<file path="config.mk">
export PLATFORM = asap7
export DESIGN_NAME = dma_rd_req_arbiter_flat
export DESIGN_NICKNAME = d
export VERILOG_FILES = /design/src/rtl/dma_rd_req_arbiter_pkg.sv /design/src/rtl/dma_rd_req_arbiter_if.sv /design/src/rtl/dma_rd_req_arbiter_rr_arbiter.sv /design/src/rtl/dma_rd_req_arbiter.sv /design/src/flat_wrapper.sv
export SDC_FILE = /design/constraint.sdc
export NUM_CORES = 1
export LEC_CHECK = 0
export BUFFER_PORTS_ARGS = -buffer_cell BUFx2_ASAP7_75t_R
export CAP_MARGIN = 20
export CORE_ASPECT_RATIO = 0.8
export CORE_UTILIZATION = 64
export CORNER = TC
export CTS_BUF_LIST = BUFx4_ASAP7_75t_R
export DETAILED_ROUTE_END_ITERATION = 10
export GPL_ROUTABILITY_DRIVEN = 0
export PLACE_DENSITY = 0.93
export SLEW_MARGIN = 0
export SYNTH_ARGS = -nofsm -noshare
export SYNTH_HDL_FRONTEND = slang
export SYNTH_HIERARCHICAL = 1
export SYNTH_MINIMUM_KEEP_SIZE = 0
export SYNTH_SLANG_ARGS = --single-unit
export TNS_END_PERCENT = 20
</file>
<file path="constraint.sdc">
# times in ps, capacitances in fF
create_clock -name i_pcie_clk -period 1970 [get_ports i_pcie_clk]
set_input_delay 98.5 -clock i_pcie_clk [delete_from_list [all_inputs] [get_ports i_pcie_clk]]
set_output_delay 98.5 -clock i_pcie_clk [all_outputs]
set_load 10 [all_outputs]
</file>
<file path="src/rtl/dma_rd_req_arbiter_pkg.sv">
// Shared types and helpers for the DMA read-request arbiter.
// Holds the FSM state encoding and the byte-length to completion-beat conversion.
package dma_rd_arb_pkg;

  typedef enum logic [1:0] {
    IDLE     = 2'd0,
    WAIT_ACK = 2'd1,
    RELEASE  = 2'd2
  } arb_state_e;

  // A length field of zero means a full 4 KiB read.
  localparam logic [11:0] LEN_4K   = 12'd0;
  localparam logic [8:0]  BEATS_4K = 9'd256;

  // Number of 128-bit completion beats a read of 'len' bytes returns.
  function automatic logic [8:0] beats(input logic [11:0] len);
    logic [8:0] b;
    if (len == LEN_4K) begin
      b = BEATS_4K;
    end else begin
      b = {1'b0, len[11:4]} + {8'd0, |len[3:0]};
    end
    return b;
  endfunction

endpackage

</file>
<file path="src/rtl/dma_rd_req_arbiter_if.sv">
// PCIe-side bundle of the DMA read-request arbiter: the outgoing read-request
// channel and the incoming completion-beat notifications.
// Signal suffixes are named from the arbiter's point of view.
interface dma_rd_req_arbiter_if;

  logic        rd_req_o;
  logic [31:0] rd_req_addr_o;
  logic [11:0] rd_req_len_o;
  logic [7:0]  rd_req_tag_o;
  logic        rd_req_ack_i;
  logic        cpl_valid_i;
  logic [7:0]  cpl_tag_i;

  // Arbiter side
  modport master (
    output rd_req_o,
    output rd_req_addr_o,
    output rd_req_len_o,
    output rd_req_tag_o,
    input  rd_req_ack_i,
    input  cpl_valid_i,
    input  cpl_tag_i
  );

  // PCIe TX read-request engine side
  modport slave (
    input  rd_req_o,
    input  rd_req_addr_o,
    input  rd_req_len_o,
    input  rd_req_tag_o,
    output rd_req_ack_i,
    output cpl_valid_i,
    output cpl_tag_i
  );

endinterface

</file>
<file path="src/rtl/dma_rd_req_arbiter_rr_arbiter.sv">
// Combinational round-robin picker: first eligible requester at or after the
// pointer, wrapping around. Produces a one-hot grant plus its index.
module rr_arbiter #(
  parameter int NUM_REQ = 2,
  parameter int IDX_W   = 1
) (
  input  logic [NUM_REQ-1:0] eligible_i,
  input  logic [IDX_W-1:0]   ptr_i,
  output logic [NUM_REQ-1:0] grant_o,
  output logic [IDX_W-1:0]   grant_idx_o,
  output logic               grant_any_o
);

  logic found;

  // Scan positions ptr, ptr+1, ... (mod NUM_REQ) and take the first eligible one.
  always_comb begin
    grant_o     = '0;
    grant_idx_o = '0;
    found       = 1'b0;
    for (int off = 0; off < NUM_REQ; off++) begin
      for (int k = 0; k < NUM_REQ; k++) begin
        if (!found && eligible_i[k] && (k == ((int'(ptr_i) + off) % NUM_REQ))) begin
          found       = 1'b1;
          grant_o[k]  = 1'b1;
          grant_idx_o = IDX_W'(k);
        end
      end
    end
    grant_any_o = found;
  end

endmodule

</file>
<file path="src/rtl/dma_rd_req_arbiter.sv">
// Shares the single PCIe DMA read-request channel between NUM_REQ requesters.
// Round-robin grant, tag = requester index, and a per-requester outstanding
// completion-beat credit so no requester over-subscribes its receive FIFO.
module dma_rd_req_arbiter
  import dma_rd_arb_pkg::*;
#(
  parameter int NUM_REQ       = 2,
  parameter int MAX_OUT_BEATS = 512,
  parameter int CNT_W         = 16
) (
  input  logic                  i_pcie_clk,
  input  logic                  i_rst_n,
  input  logic [NUM_REQ-1:0]    req_i,
  input  logic [NUM_REQ*32-1:0] req_addr_i,
  input  logic [NUM_REQ*12-1:0] req_len_i,
  output logic [NUM_REQ-1:0]    req_ack_o,
  dma_rd_req_arbiter_if.master  pcie,
  output logic [NUM_REQ-1:0]    busy_o,
  output logic                  err_o
);

  localparam int IDX_W = (NUM_REQ > 1) ? $clog2(NUM_REQ) : 1;

  arb_state_e         state_q, state_d;
  logic [IDX_W-1:0]   ptr_q, ptr_d;
  logic [IDX_W-1:0]   gnt_q, gnt_d;
  logic               rd_req_q, rd_req_d;
  logic [31:0]        addr_q, addr_d;
  logic [11:0]        len_q, len_d;
  logic [NUM_REQ-1:0] req_ack_q, req_ack_d;
  logic [NUM_REQ-1:0] busy_q, busy_d;
  logic               err_q, err_d;
  logic [CNT_W-1:0]   out_cnt_q [NUM_REQ];
  logic [CNT_W-1:0]   out_cnt_d [NUM_REQ];

  logic [CNT_W-1:0]   req_beats [NUM_REQ];
  logic [NUM_REQ-1:0] eligible;
  logic [NUM_REQ-1:0] grant_oh;
  logic [IDX_W-1:0]   grant_idx;
  logic               grant_any;
  logic               grant_fire;

  // A requester may be granted only if its whole read still fits its receive FIFO.
  always_comb begin
    for (int k = 0; k < NUM_REQ; k++) begin
      req_beats[k] = CNT_W'(beats(req_len_i[12*k +: 12]));
      eligible[k]  = req_i[k] &&
                     ((out_cnt_q[k] + req_beats[k]) <= CNT_W'(MAX_OUT_BEATS));
    end
  end

  rr_arbiter #(
    .NUM_REQ (NUM_REQ),
    .IDX_W   (IDX_W)
  ) u_rr_arbiter (
    .eligible_i  (eligible),
    .ptr_i       (ptr_q),
    .grant_o     (grant_oh),
    .grant_idx_o (grant_idx),
    .grant_any_o (grant_any)
  );

  // Request FSM: grant in IDLE, hold the request until the engine accepts it, then one quiet cycle.
  always_comb begin
    state_d    = state_q;
    ptr_d      = ptr_q;
    gnt_d      = gnt_q;
    rd_req_d   = rd_req_q;
    addr_d     = addr_q;
    len_d      = len_q;
    req_ack_d  = '0;
    grant_fire = 1'b0;
    case (state_q)
      IDLE: begin
        if (grant_any) begin
          grant_fire = 1'b1;
          gnt_d      = grant_idx;
          rd_req_d   = 1'b1;
          for (int k = 0; k < NUM_REQ; k++) begin
            if (grant_oh[k]) begin
              addr_d = req_addr_i[32*k +: 32];
              len_d  = req_len_i[12*k +: 12];
            end
          end
          state_d = WAIT_ACK;
        end
      end
      WAIT_ACK: begin
        if (pcie.rd_req_ack_i) begin
          rd_req_d  = 1'b0;
          req_ack_d = NUM_REQ'(1) << gnt_q;
          ptr_d     = (gnt_q == IDX_W'(NUM_REQ - 1)) ? '0 : gnt_q + IDX_W'(1);
          state_d   = RELEASE;
        end
      end
      RELEASE: begin
        state_d = IDLE;
      end
      default: begin
        state_d = IDLE;
      end
    endcase
  end

  // Credit counters: charge at grant, return one beat per completion; a completion
  // landing in the same cycle as a charge on the same requester is netted against it.
  always_comb begin
    err_d = err_q;
    if (pcie.cpl_valid_i && (pcie.cpl_tag_i >= 8'(NUM_REQ))) begin
      err_d = 1'b1;
    end
    for (int k = 0; k < NUM_REQ; k++) begin
      out_cnt_d[k] = out_cnt_q[k];
      if (grant_fire && grant_oh[k] && pcie.cpl_valid_i && (pcie.cpl_tag_i == 8'(k))) begin
        out_cnt_d[k] = out_cnt_q[k] + req_beats[k] - CNT_W'(1);
      end else if (grant_fire && grant_oh[k]) begin
        out_cnt_d[k] = out_cnt_q[k] + req_beats[k];
      end else if (pcie.cpl_valid_i && (pcie.cpl_tag_i == 8'(k))) begin
        if (out_cnt_q[k] == '0) begin
          err_d = 1'b1;
        end else begin
          out_cnt_d[k] = out_cnt_q[k] - CNT_W'(1);
        end
      end
      busy_d[k] = (out_cnt_d[k] != '0);
    end
  end

  // State, request register, credit counters and flags; reset clears everything at once.
  always_ff @(posedge i_pcie_clk or negedge i_rst_n) begin
    if (!i_rst_n) begin
      state_q   <= IDLE;
      ptr_q     <= '0;
      gnt_q     <= '0;
      rd_req_q  <= 1'b0;
      addr_q    <= '0;
      len_q     <= '0;
      req_ack_q <= '0;
      busy_q    <= '0;
      err_q     <= 1'b0;
      for (int k = 0; k < NUM_REQ; k++) begin
        out_cnt_q[k] <= '0;
      end
    end else begin
      state_q   <= state_d;
      ptr_q     <= ptr_d;
      gnt_q     <= gnt_d;
      rd_req_q  <= rd_req_d;
      addr_q    <= addr_d;
      len_q     <= len_d;
      req_ack_q <= req_ack_d;
      busy_q    <= busy_d;
      err_q     <= err_d;
      for (int k = 0; k < NUM_REQ; k++) begin
        out_cnt_q[k] <= out_cnt_d[k];
      end
    end
  end

  assign pcie.rd_req_o      = rd_req_q;
  assign pcie.rd_req_addr_o = addr_q;
  assign pcie.rd_req_len_o  = len_q;
  assign pcie.rd_req_tag_o  = 8'(gnt_q);
  assign req_ack_o          = req_ack_q;
  assign busy_o             = busy_q;
  assign err_o              = err_q;

endmodule

</file>
<file path="src/flat_wrapper.sv">
// flat-port wrapper written by rule: the top's interface ports become plain ports
module dma_rd_req_arbiter_flat import dma_rd_arb_pkg::*;
#(
  parameter int NUM_REQ       = 2,
  parameter int MAX_OUT_BEATS = 512,
  parameter int CNT_W         = 16
)
  (i_pcie_clk, i_rst_n, req_i, req_addr_i, req_len_i, req_ack_o, busy_o, err_o, pcie_rd_req_o, pcie_rd_req_addr_o, pcie_rd_req_len_o, pcie_rd_req_tag_o, pcie_rd_req_ack_i, pcie_cpl_valid_i, pcie_cpl_tag_i);
  dma_rd_req_arbiter_if pcie_i ();
  input  logic i_pcie_clk;
  input  logic i_rst_n;
  input  logic [NUM_REQ-1:0] req_i;
  input  logic [NUM_REQ*32-1:0] req_addr_i;
  input  logic [NUM_REQ*12-1:0] req_len_i;
  output logic [NUM_REQ-1:0] req_ack_o;
  output logic [NUM_REQ-1:0] busy_o;
  output logic err_o;
  output wire logic [$bits(pcie_i.rd_req_o)-1:0] pcie_rd_req_o;
  output wire logic [$bits(pcie_i.rd_req_addr_o)-1:0] pcie_rd_req_addr_o;
  output wire logic [$bits(pcie_i.rd_req_len_o)-1:0] pcie_rd_req_len_o;
  output wire logic [$bits(pcie_i.rd_req_tag_o)-1:0] pcie_rd_req_tag_o;
  input wire logic [$bits(pcie_i.rd_req_ack_i)-1:0] pcie_rd_req_ack_i;
  input wire logic [$bits(pcie_i.cpl_valid_i)-1:0] pcie_cpl_valid_i;
  input wire logic [$bits(pcie_i.cpl_tag_i)-1:0] pcie_cpl_tag_i;
  assign pcie_rd_req_o = pcie_i.rd_req_o;
  assign pcie_rd_req_addr_o = pcie_i.rd_req_addr_o;
  assign pcie_rd_req_len_o = pcie_i.rd_req_len_o;
  assign pcie_rd_req_tag_o = pcie_i.rd_req_tag_o;
  assign pcie_i.rd_req_ack_i = pcie_rd_req_ack_i;
  assign pcie_i.cpl_valid_i = pcie_cpl_valid_i;
  assign pcie_i.cpl_tag_i = pcie_cpl_tag_i;
  dma_rd_req_arbiter #(.NUM_REQ(NUM_REQ), .MAX_OUT_BEATS(MAX_OUT_BEATS), .CNT_W(CNT_W)) u_core (.i_pcie_clk(i_pcie_clk), .i_rst_n(i_rst_n), .req_i(req_i), .req_addr_i(req_addr_i), .req_len_i(req_len_i), .req_ack_o(req_ack_o), .pcie(pcie_i), .busy_o(busy_o), .err_o(err_o));
endmodule
</file>
==> results of run 1 <==
## kinds of logic after synthesis
kind of cell / count (synthesis) / share of synthesized area (%)
AO/OA/AOI/OAI: 236 / 24.4
XOR/XNOR: 104 / 13.9
adder cells (fa/ha/maj): 4 / 0.679
buffers and inverters: 167 / 8.32
flip-flops: 86 / 27.1
other: 2 / 0.0728
AND/OR/NAND/NOR: 320 / 25.5
## placed cells by master (no fill, tap or decap), types with 8 or more instances in the layout
cell / count
AND2x2: 92
AND3x1: 45
AND4x1: 31
AO21x1: 40
AO221x1: 43
AOI211x1: 8
AOI21x1: 24
BUFx2: 151
BUFx4: 9
DFFASRHQNx1: 86
INVx1: 94
NAND2x1: 34
NAND3x1: 9
NOR2x1: 20
OA211x2: 17
OA21x2: 56
OAI21x1: 12
OR2x2: 16
OR3x1: 29
OR4x1: 21
OR5x1: 9
TIEHIx1: 86
XNOR2x2: 85
XOR2x2: 13
## final cells by class
| type | instances | area (sq um) |
|---|---|---|
| Multi-Input combinational cell | 664 | 77.5 |
| Sequential cell | 86 | 32.6 |
| Fill cell | 914 | 51.5 |
| Clock inverter | 6 | 0.773 |
| Inverter | 95 | 4.17 |
| Tap cell | 90 | 2.62 |
| Timing Repair Buffer | 157 | 11.5 |
| Tie cell | 93 | 4.07 |
| Clock buffer | 9 | 0.919 |
## per-layer routing
metal  wire length, um  vias to the layer above  part of all wire (%)  track usage, %
M4                 475                       83                    18            5.00
M2                 944                     5070                    35            32.4
M1                   -                     3488                     -               -
M5                  67                        0                   2.5            2.53
M3                1210                      898                    45            23.8
M7                   0                        -                     0               0
M6                   0                        0                     0               0
## report_power, final
group | internal [mW] | switching, mW
clock | 0.00996 | 0.0200
combinational | 0.0602 | 0.0858
sequential | 0.0604 | 0.0124
## final timing paths
check,from,end,slack (ps),depth (start not counted)
worst min-delay path,i_rst_n,u_core/pcie.rd_req_addr_o[26]$_DFFE_PN0P_,31,1
worst max register to register,u_core/out_cnt_q[16]$_DFF_PN0_,u_core/busy_o[0]$_DFF_PN0_,895,23
worst min register to register,u_core/pcie.rd_req_len_o[8]$_DFFE_PN0P_,u_core/pcie.rd_req_len_o[8]$_DFFE_PN0P_,58,1
min in group i_pcie_clk,pcie_cpl_valid_i,u_core/err_o$_DFF_PN0_,56,2
max in group asynchronous,i_rst_n,u_core/out_cnt_q[28]$_DFF_PN0_,1808,2
worst max-delay path,req_len_i[0],u_core/busy_o[0]$_DFF_PN0_,784,26
## registers in the layout (all words and copies together), names as in the netlist, 2 cells and up
| name | flops |
|---|---|
| u_core/pcie.rd_req_len_o | 12 |
| u_core/busy_o | 2 |
| u_core/req_ack_o | 2 |
| u_core/state_q | 2 |
| u_core/pcie.rd_req_addr_o | 32 |
| u_core/out_cnt_q | 32 |
## metrics by stage
stage / power (mW) / util (%) / cells / hold WS [ps]
after floorplan: 0.199 / - / 1010 / 56.0
after global placement: 0.217 / 71.4 / 1185 / 58.7
final: 0.249 / 72.3 / 1200 / 31.1
after CTS: 0.247 / 72.3 / 1200 / 31.6
after global routing: 0.255 / 72.3 / 1200 / 27.8
after detailed placement: 0.219 / 71.4 / 1185 / 58.0
==> reports/qor.yml, run 1 <==
placed_design:
  io_buffers: 152
  pre_cts_slack_ps: 729
  place_area_sq_um: 133
  dp_hpwl_um: 2090
clock_network:
  cts-root-buf: "BUFx4"
  ctsResizeCount: 0
  cts_tree: "done"
  cts_buffers: 9
  postCtsSetupBuffers: 0
  hold_buffers: 0
  cts.sinks: 86
  h-tree-depth: 3
  clk_path_buf_depth: 2
  insertion_delay_ps: 68
  clk_pin_slew_ps: 30
route:
  routed_wl_um: 2700
  drtIter0Drc: 277
  route.detailed.wl_per_inst_um: 2.25
  viasPerCell: 7.95
  drc: 0
  firstDrtPassIters: 4
  vias: 9539
  ant_nets: 0
synth:
  avgSynthCellArea_sq_um: 0.131
  ys_seq_area_share_pct: 27.1
  synth-seq-cells: 86
  yosysTopAreaCell: "DFFASRHQNx1"
  synth_top_cell_area_share_pct: 27.1
  netlist-cell-type-count: 51
  synth_top_flop_cell: "DFFASRHQNx1"
  yosys-top-cells-area: "DFFASRHQNx1, XNOR2x2, AND2x2, AO221x1, OA21x2"
  syn_inst: 919
  synthArstFlopShare_pct: 100
  ys_warn_count: 34
  syn_area_sq_um: 120
  yosysMostFrequentCell: "INVx1"
  synth_common_cells: "INVx1, AND2x2, DFFASRHQNx1"
timing:
  finalWorstSetupSlack_ps: 784
  setup_tns_ps: 0
  finalHoldViolations: 0
  setup_viol: 0
  slew_headroom_pct: 25.9
  drv_slew: 0
  grt_setup_unrepaired: "no"
  fin_worst_skew_ps: 5.57
  tightest_slew_ps: 237
  period_share_pct: 60.2
  finalCriticalPeriod_ps: 1186
  fmaxAchievable_ghz: 0.843
setup_path:
  cp.arrival_ps: 1246
  crit_type: "in2reg"
  cp-end-kind: "register"
  critPathLaunchType: "input pin"
  cp_data_required_time_ps: 2030
  critPathMaxStageDelay_ps: 101
  cp_num_buf_inv: 3
  crit_fanout: 35
  crit_family: "simple AND/OR/NAND/NOR gates"
  cpMaxStageDelayCell: "OR4x1"
floorplanning:
  coreArea_sq_um: 186
  die-area_sq_um: 247
  design.portCount: 160
  row_count: 45
  die_h_um: 14.3
  die_w_um: 17.3
  start_util_pct: 64.8
pwr:
  ir_drop_uv: 919
  p_leak_nw: 110
  powerDensity_mw_per_mm2: 1850
final_layout:
  drive_gt1_share_pct: 42.9
  fin_nets: 1212
  diodes: 0
  stdcell_area_sq_um: 134
  area_growth_pct: 11.6
run:
  drv_cap: 0
grt:
  track_usage_pct: 12.9
  first_global_vias: 8405
  grt.overflow.total: 0
  grt_first_pass_wirelength_um: 4220
  grt_start_max_net_pins: 65
worst_hold_path:
  hold_path.class: "in2async"
outcome:
  status: "finished clean"
Power figures use the tool's default switching activity.
==> run 2: changes to the inputs <==
--- a/config.mk
+++ b/config.mk
@@ -8,12 +8,12 @@
 export BUFFER_PORTS_ARGS = -buffer_cell BUFx2_ASAP7_75t_R
 export CAP_MARGIN = 20
 export CORE_ASPECT_RATIO = 0.8
-export CORE_UTILIZATION = 64
+export CORE_UTILIZATION = 53
 export CORNER = TC
 export CTS_BUF_LIST = BUFx4_ASAP7_75t_R
 export DETAILED_ROUTE_END_ITERATION = 10
 export GPL_ROUTABILITY_DRIVEN = 0
-export PLACE_DENSITY = 0.93
+export PLACE_DENSITY = 0.83
 export SLEW_MARGIN = 0
 export SYNTH_ARGS = -nofsm -noshare
 export SYNTH_HDL_FRONTEND = slang
==> constraint.sdc (replaced) <==
# times in ps, capacitances in fF
create_clock -name i_pcie_clk -period 1060 [get_ports i_pcie_clk]
set_input_delay 53 -clock i_pcie_clk [delete_from_list [all_inputs] [get_ports i_pcie_clk]]
set_output_delay 53 -clock i_pcie_clk [all_outputs]
set_load 10 [all_outputs]
==> run 2 against run 1 <==
  * Die area grew 18%
  * Clock power grew 88%
  * Final cell count grew 1.2%
  * Worst hold slack lost 23 ps
  * Critical path type is now reg2reg
  * Sequential cell count is the same
  * Sequential power grew 85%
  * Register-to-register slack lost 790 ps
  * Routed wire length grew 1.1%
  * Clock skew shrank 0.58 ps
  * Non-clock buffer count grew 6
  * Worst setup slack lost 680 ps
==> reports/qor.yml, run 2 (synthesized netlist as in run 1, its figures left out) <==
run:
  drv_cap: 0  # unchanged
clock_network:
  clk_path_buf_depth: 2  # unchanged
  cts_buffers: 9  # unchanged
  cts.sinks: 86  # unchanged
  clk_pin_slew_ps: 30  # about the same
  cts-root-buf: "BUFx4"
  ctsResizeCount: 0  # unchanged
  cts_tree: "done"
  insertion_delay_ps: 68  # about the same
  h-tree-depth: 3  # unchanged
pwr:
  switching_power_mw: 0.218  # +85%
  clkPwrFrac_pct: 12.2  # +0.2 points
  pwr-share-seq_pct: 29.3  # about the same
  p_total_mw: 0.461  # +85%
  power.internal_mw: 0.243  # +86%
  ir_drop_uv: 1120  # +22%
  p_leak_nw: 111  # +1.1%
  powerDensity_mw_per_mm2: 3410  # +84%
  swShare_pct: 47.3  # -0.19 points
  p_comb_share_pct: 58.5  # -0.2 points
route:
  ant_nets: 0  # unchanged
  drtIter0Drc: 379  # +37%
  vias: 9461  # -0.82%
  firstDrtPassIters: 5  # +1
  viasPerCell: 7.79  # -2.0%
  drc: 0  # unchanged
  routed_wl_um: 2720  # +1.1%
  route.detailed.wl_per_inst_um: 2.24  # about the same
timing:
  tightest_slew_ps: 187  # -50.3 ps
  finalCriticalPeriod_ps: 952
  fmaxAchievable_ghz: 1.05
  finalHoldViolations: 0  # unchanged
  period_share_pct: 89.8
  slew_headroom_pct: 41.7  # +16 points
  setup_tns_ps: 0  # unchanged
  fin_worst_skew_ps: 5.00  # -0.576 ps
  grt_setup_unrepaired: "no"
  drv_slew: 0  # unchanged
  setup_viol: 0  # unchanged
setup_path:
  crit_family: "simple AND/OR/NAND/NOR gates"
  cpMaxStageDelayCell: "DFFASRHQNx1"
  cp-end-kind: "register"
  r2r_cells: 21  # -8.7%
  crit_fanout: 49  # +40%
  cp_num_buf_inv: 2  # -1
  cp.arrival_ps: 1012  # -234 ps
  critPathMaxStageDelay_ps: 91  # -10 ps
  worstPathCellList: "OR3x1, FAx1, INVx1, OA21x2, OR4x1, AO221x1, OA211x2, OR3x1, AOI211x1, AO21x1, AND4x1, AND3x1, OR2x4, AND3x1, NAND2x1, BUFx3, AND2x2, AO21x1, OR4x1, OR5x1, OR5x1"
  critPathLaunchType: "register"
  crit_type: "reg2reg"
  cp_data_required_time_ps: 1121  # -909 ps
  path_depth: 21  # -19%
final_layout:
  area_growth_pct: 12.3
  mostFrequentLayoutCells: "BUFx2, INVx1, AND2x2"
  drive_gt1_share_pct: 43.2  # +0.31 points
  fin_nets: 1218  # +0.50%
  final_common_cell: "BUFx2"
  diodes: 0  # unchanged
grt:
  first_global_vias: 8392  # -0.15%
  grt_first_pass_wirelength_um: 4270  # +1.3%
  grt_start_max_net_pins: 54  # -17%
  track_usage_pct: 11.2  # -1.7 points
  grt.overflow.total: 0  # unchanged
floorplanning:
  die_h_um: 15.5  # +8.5%
  design.portCount: 160  # unchanged
  start_util_pct: 54.1  # -11 points
  die-area_sq_um: 291  # +18%
  coreArea_sq_um: 222  # +20%
  row_count: 49  # +8.9%
  die_w_um: 18.8  # +8.8%
placed_design:
  io_buffers: 152  # unchanged
  dp_hpwl_um: 2100  # +0.43%
worst_hold_path:
  hold_path.class: "in2async"
outcome:
  status: "finished clean"
run 2: final timing paths:
kind,slack (ps),from,end
max,108,u_core/out_cnt_q[16]$_DFF_PN0_,u_core/busy_o[1]$_DFF_PN0_
min,8,i_rst_n,u_core/pcie.rd_req_addr_o[2]$_DFFE_PN0P_
max reg2reg,108,u_core/out_cnt_q[16]$_DFF_PN0_,u_core/busy_o[1]$_DFF_PN0_
min reg2reg,58,u_core/pcie.rd_req_len_o[6]$_DFFE_PN0P_,u_core/pcie.rd_req_len_o[6]$_DFFE_PN0P_
max in group asynchronous,916,i_rst_n,u_core/pcie.rd_req_len_o[11]$_DFFE_PN0P_
min in group i_pcie_clk,10,pcie_cpl_valid_i,u_core/err_o$_DFF_PN0_
run 2: final cells by class:
cell class | count | area (sq um)
fillers | 1152 | 87.1
multi-input cells | 664 | 77.5
clock inverters | 6 | 0.787
inverters | 95 | 4.17
flip-flops and latches | 86 | 32.6
tie cells | 93 | 4.07
clock buffers | 9 | 0.919
well taps | 98 | 2.86
repair buffers | 163 | 12.1
run 2: metal layers:
metal | track usage (%) | up-vias | wire length, um
M4 | 3.50 | 72 | 387
M5 | 2.17 | 0 | 63
M7 | 0 | - | 0
M1 | - | 3500 | -
M2 | 29.7 | 5036 | 1080
M3 | 19.7 | 853 | 1200
M6 | 0 | 0 | 0
run 2: repair_timing:
item | CTS | global route
hold buffers | 1 | 0
hold endpoints to repair | 33 | 0
setup buffers | 0 | 0
run 2: worst reg2reg max path, stage by stage, from the launching register on:
cell and delay [ps]:
DFFASRHQNx1 91, OR3x1 46, FAx1 47, INVx1 31
OA21x2 32, OR4x1 43, AO221x1 38, OA211x2 44
OR3x1 41, AOI211x1 48, AO21x1 32, AND4x1 31
AND3x1 31, OR2x4 28, AND3x1 47, NAND2x1 44
BUFx3 68, AND2x2 44, AO21x1 25, OR4x1 36
OR5x1 49, OR5x1 48
run 2: power groups by stage:
stage | registers [mW] | clock network (mW) | logic (mW)
after detailed placement | 0.137 | 0 | 0.268
after global placement | 0.137 | 0 | 0.266
final | 0.135 | 0.0565 | 0.269
after CTS | 0.135 | 0.0565 | 0.269
after floorplan | 0.125 | 0 | 0.244
after global routing | 0.137 | 0.0594 | 0.279
run 2: stage by stage:
step | instance area (sq um) | std cells | setup slack, ps | util (%) | hold slack, ps
after CTS | 135 | 1214 | 115 | 60.8 | 8.54
after detailed placement | 133 | 1198 | 53.5 | 60.0 | 57.9
after floorplan | 124 | 1010 | 89.9 | - | 31.8
final | 135 | 1214 | 108 | 60.8 | 8.11
after global placement | 133 | 1198 | 68.3 | 60.0 | 58.6
after global routing | 135 | 1214 | 84.4 | 60.8 | 6.20
==> run 3: changes to the inputs <==
--- a/config.mk
+++ b/config.mk
@@ -8,12 +8,12 @@
 export BUFFER_PORTS_ARGS = -buffer_cell BUFx2_ASAP7_75t_R
 export CAP_MARGIN = 20
 export CORE_ASPECT_RATIO = 0.8
-export CORE_UTILIZATION = 53
+export CORE_UTILIZATION = 59
 export CORNER = TC
 export CTS_BUF_LIST = BUFx4_ASAP7_75t_R
 export DETAILED_ROUTE_END_ITERATION = 10
 export GPL_ROUTABILITY_DRIVEN = 0
-export PLACE_DENSITY = 0.83
+export PLACE_DENSITY = 0.87
 export SLEW_MARGIN = 0
 export SYNTH_ARGS = -nofsm -noshare
 export SYNTH_HDL_FRONTEND = slang
==> constraint.sdc (replaced) <==
# times in ps, capacitances in fF
create_clock -name i_pcie_clk -period 930 [get_ports i_pcie_clk]
set_input_delay 46.5 -clock i_pcie_clk [delete_from_list [all_inputs] [get_ports i_pcie_clk]]
set_output_delay 46.5 -clock i_pcie_clk [all_outputs]
set_load 10 [all_outputs]
==> run 3 against run 2 <==
  * Power grew 16%
  * Clock-buffer cell count is 1 higher
  * First-iteration DRC count down 20%
  * Via count barely moved
  * Maximum frequency rose by 8.1%
  * Critical path depth grew 1
==> reports/qor.yml, run 3 (synthesized netlist as in run 1, its figures left out) <==
outcome:
  status: "finished clean"
floorplanning:
  start_util_pct: 60.8  # +6.7 points
  row_count: 46  # -6.1%
  design.portCount: 160  # unchanged
  die-area_sq_um: 265  # -9.0%
  coreArea_sq_um: 198  # -11%
  die_w_um: 18.0  # -4.7%
  die_h_um: 14.8  # -4.6%
final_layout:
  drive_gt1_share_pct: 43.7  # +0.49 points
  area_growth_pct: 12.8
  fin_nets: 1225  # +0.57%
  final_common_cell: "BUFx2"
  final_util_pct: 68.5  # +7.8 points
  diodes: 0  # unchanged
  stdcell_area_sq_um: 136  # +0.42%
  nFillCells: 1002  # -13%
  fin_cells: 1216  # +0.16%
  mostFrequentLayoutCells: "BUFx2, INVx1, AND2x2"
timing:
  hold_ws_ps: 6.77  # -1.34 ps
  finalHoldViolations: 0  # unchanged
  period_share_pct: 94.6  # +4.8 points
  drv_slew: 0  # unchanged
  slew_headroom_pct: 47.0  # +5.4 points
  finalWorstSetupSlack_ps: 50.2  # -58.3 ps
  finalCriticalPeriod_ps: 880  # -71.7 ps
  tightest_slew_ps: 169  # -17.2 ps
  fmaxAchievable_ghz: 1.14  # +8.1%
  grt_setup_unrepaired: "no"
  setup_viol: 0  # unchanged
  fin_worst_skew_ps: 6.73  # +1.74 ps
setup_path:
  cp.arrival_ps: 942  # -70 ps
  cp_data_required_time_ps: 993  # -128 ps
  critPathLaunchType: "register"
  cp-end-kind: "register"
  crit_fanout: 15  # -69%
  crit_type: "reg2reg"
clock_network:
  cts-root-buf: "BUFx4"
  cts_buffers: 9  # unchanged
  clk_path_buf_depth: 2  # unchanged
  insertion_delay_ps: 69  # about the same
  clk_pin_slew_ps: 32  # +2 ps
  cts.sinks: 86  # unchanged
  h-tree-depth: 3  # unchanged
  postCtsSetupBuffers: 0  # unchanged
  cts_tree: "done"
route:
  wl_m2_um: 908  # -16%
  dr_wl_m3_um: 1210  # +0.92%
  ant_nets: 0  # unchanged
  vias: 9452  # -0.095%
  drc: 0  # unchanged
  routed_wl_um: 2590  # -5.0%
  drtIter0Drc: 302  # -20%
  firstDrtPassIters: 4  # -1
  route.detailed.wl_per_inst_um: 2.13  # -5.2%
  m4WireLength_um: 321  # -17%
  viasPerCell: 7.77  # -0.26%
pwr:
  swShare_pct: 47.0  # -0.33 points
  powerDensity_mw_per_mm2: 3940  # +15%
  ir_drop_uv: 1940  # +73%
  clkPwrFrac_pct: 12.6  # +0.4 points
  switching_power_mw: 0.251  # +15%
  p_comb_share_pct: 58.7  # +0.2 points
  p_leak_nw: 113  # +1.3%
  power.internal_mw: 0.283  # +17%
  pwr-share-seq_pct: 28.7  # -0.6 points
placed_design:
  dp_hpwl_um: 2040  # -2.8%
  place_area_sq_um: 134  # +0.33%
  placed_cells: 1197  # -0.083%
  io_buffers: 152  # unchanged
  pre_cts_slack_ps: -4.66  # -58.1 ps
grt:
  grt.overflow.total: 0  # unchanged
  grt_start_max_net_pins: 54  # unchanged
  grt_first_pass_wirelength_um: 4040  # -5.5%
  track_usage_pct: 11.6  # +0.39 points
  first_global_vias: 8364  # -0.33%
worst_hold_path:
  hold_path.class: "in2reg"
run:
  drv_cap: 0  # unchanged
run 3: cell types whose count changed in the layout (fill, tap and decap cells not counted), sizes merged:
| cell | before | now |
|---|---|---|
| BUF | 172 | 180 |
| CKINVDC | 1 | 0 |
| INV | 100 | 101 |
run 3: per-layer routing:
metal / track usage (%) / share of wire (%)
M4: 2.68 / 12
M5: 3.56 / 5.8
M7: 0 / 0
M2: 28.5 / 35
M6: 0 / 0
M3: 22.0 / 47
run 3: path summary, 6_finish.rpt:
check,slack (ps),start,depth (start not counted),to
worst min-delay path,7,pcie_rd_req_ack_i,3,u_core/state_q[0]$_DFFE_PN0P_
worst max-delay path,50,u_core/out_cnt_q[0]$_DFF_PN0_,22,u_core/busy_o[0]$_DFF_PN0_
worst max register to register,50,u_core/out_cnt_q[0]$_DFF_PN0_,22,u_core/busy_o[0]$_DFF_PN0_
min in group asynchronous,15,i_rst_n,3,u_core/pcie.rd_req_addr_o[19]$_DFFE_PN0P_
max in group asynchronous,775,i_rst_n,4,u_core/out_cnt_q[22]$_DFF_PN0_
worst min register to register,56,u_core/pcie.rd_req_len_o[11]$_DFFE_PN0P_,1,u_core/pcie.rd_req_len_o[11]$_DFFE_PN0P_
run 3: layout make-up:
type	instances	area, sq um	area share, %
clock buffers	10	1.02	0.753
repair buffers	170	12.7	9.40
tie cells	93	4.07	3.00
well taps	92	2.68	1.98
clock inverters	6	0.671	0.495
flip-flops and latches	86	32.6	24.0
multi-input cells	664	77.7	57.3
inverters	95	4.17	3.07
run 3: what timing repair did:
action / 4_1_cts / 5_1_grt
endpoints found under the hold margin: 37 / 4
hold buffers: 2 / 1
gates resized for setup: 0 / 0
run 3: critical path, cell delays in order, from the launching register on:
cell	delay (ps)
DFFASRHQNx1	87
OR3x1	43
FAx1	33
INVx1	27
OA21x2	30
OR4x1	47
AO21x1	31
XOR2x2	32
OR4x1	53
NOR3x1	30
AO21x1	25
AND4x1	30
AND3x1	37
OR2x6	29
AND3x1	49
NAND2x2	36
OA21x2	29
OA22x2	25
AO21x1	24
OR5x1	45
OR4x1	39
OR5x1	48
OR5x1	38
run 3: power groups by stage:
| stage | clock, mW | sequential [mW] | combinational, mW |
|---|---|---|---|
| floorplan | 0 | 0.143 | 0.279 |
| global placement | 0 | 0.156 | 0.311 |
| detailed placement | 0 | 0.156 | 0.313 |
| CTS | 0.0679 | 0.153 | 0.313 |
| global route | 0.0711 | 0.155 | 0.325 |
| finish | 0.0675 | 0.153 | 0.314 |
run 3: metrics by stage:
stage	setup TNS [ps]	power, mW
2_1_floorplan	0	0.422
3_3_place_gp	0	0.466
3_5_place_dp	-4.66	0.469
4_1_cts	0	0.534
5_1_grt	0	0.551
6_report	0	0.535
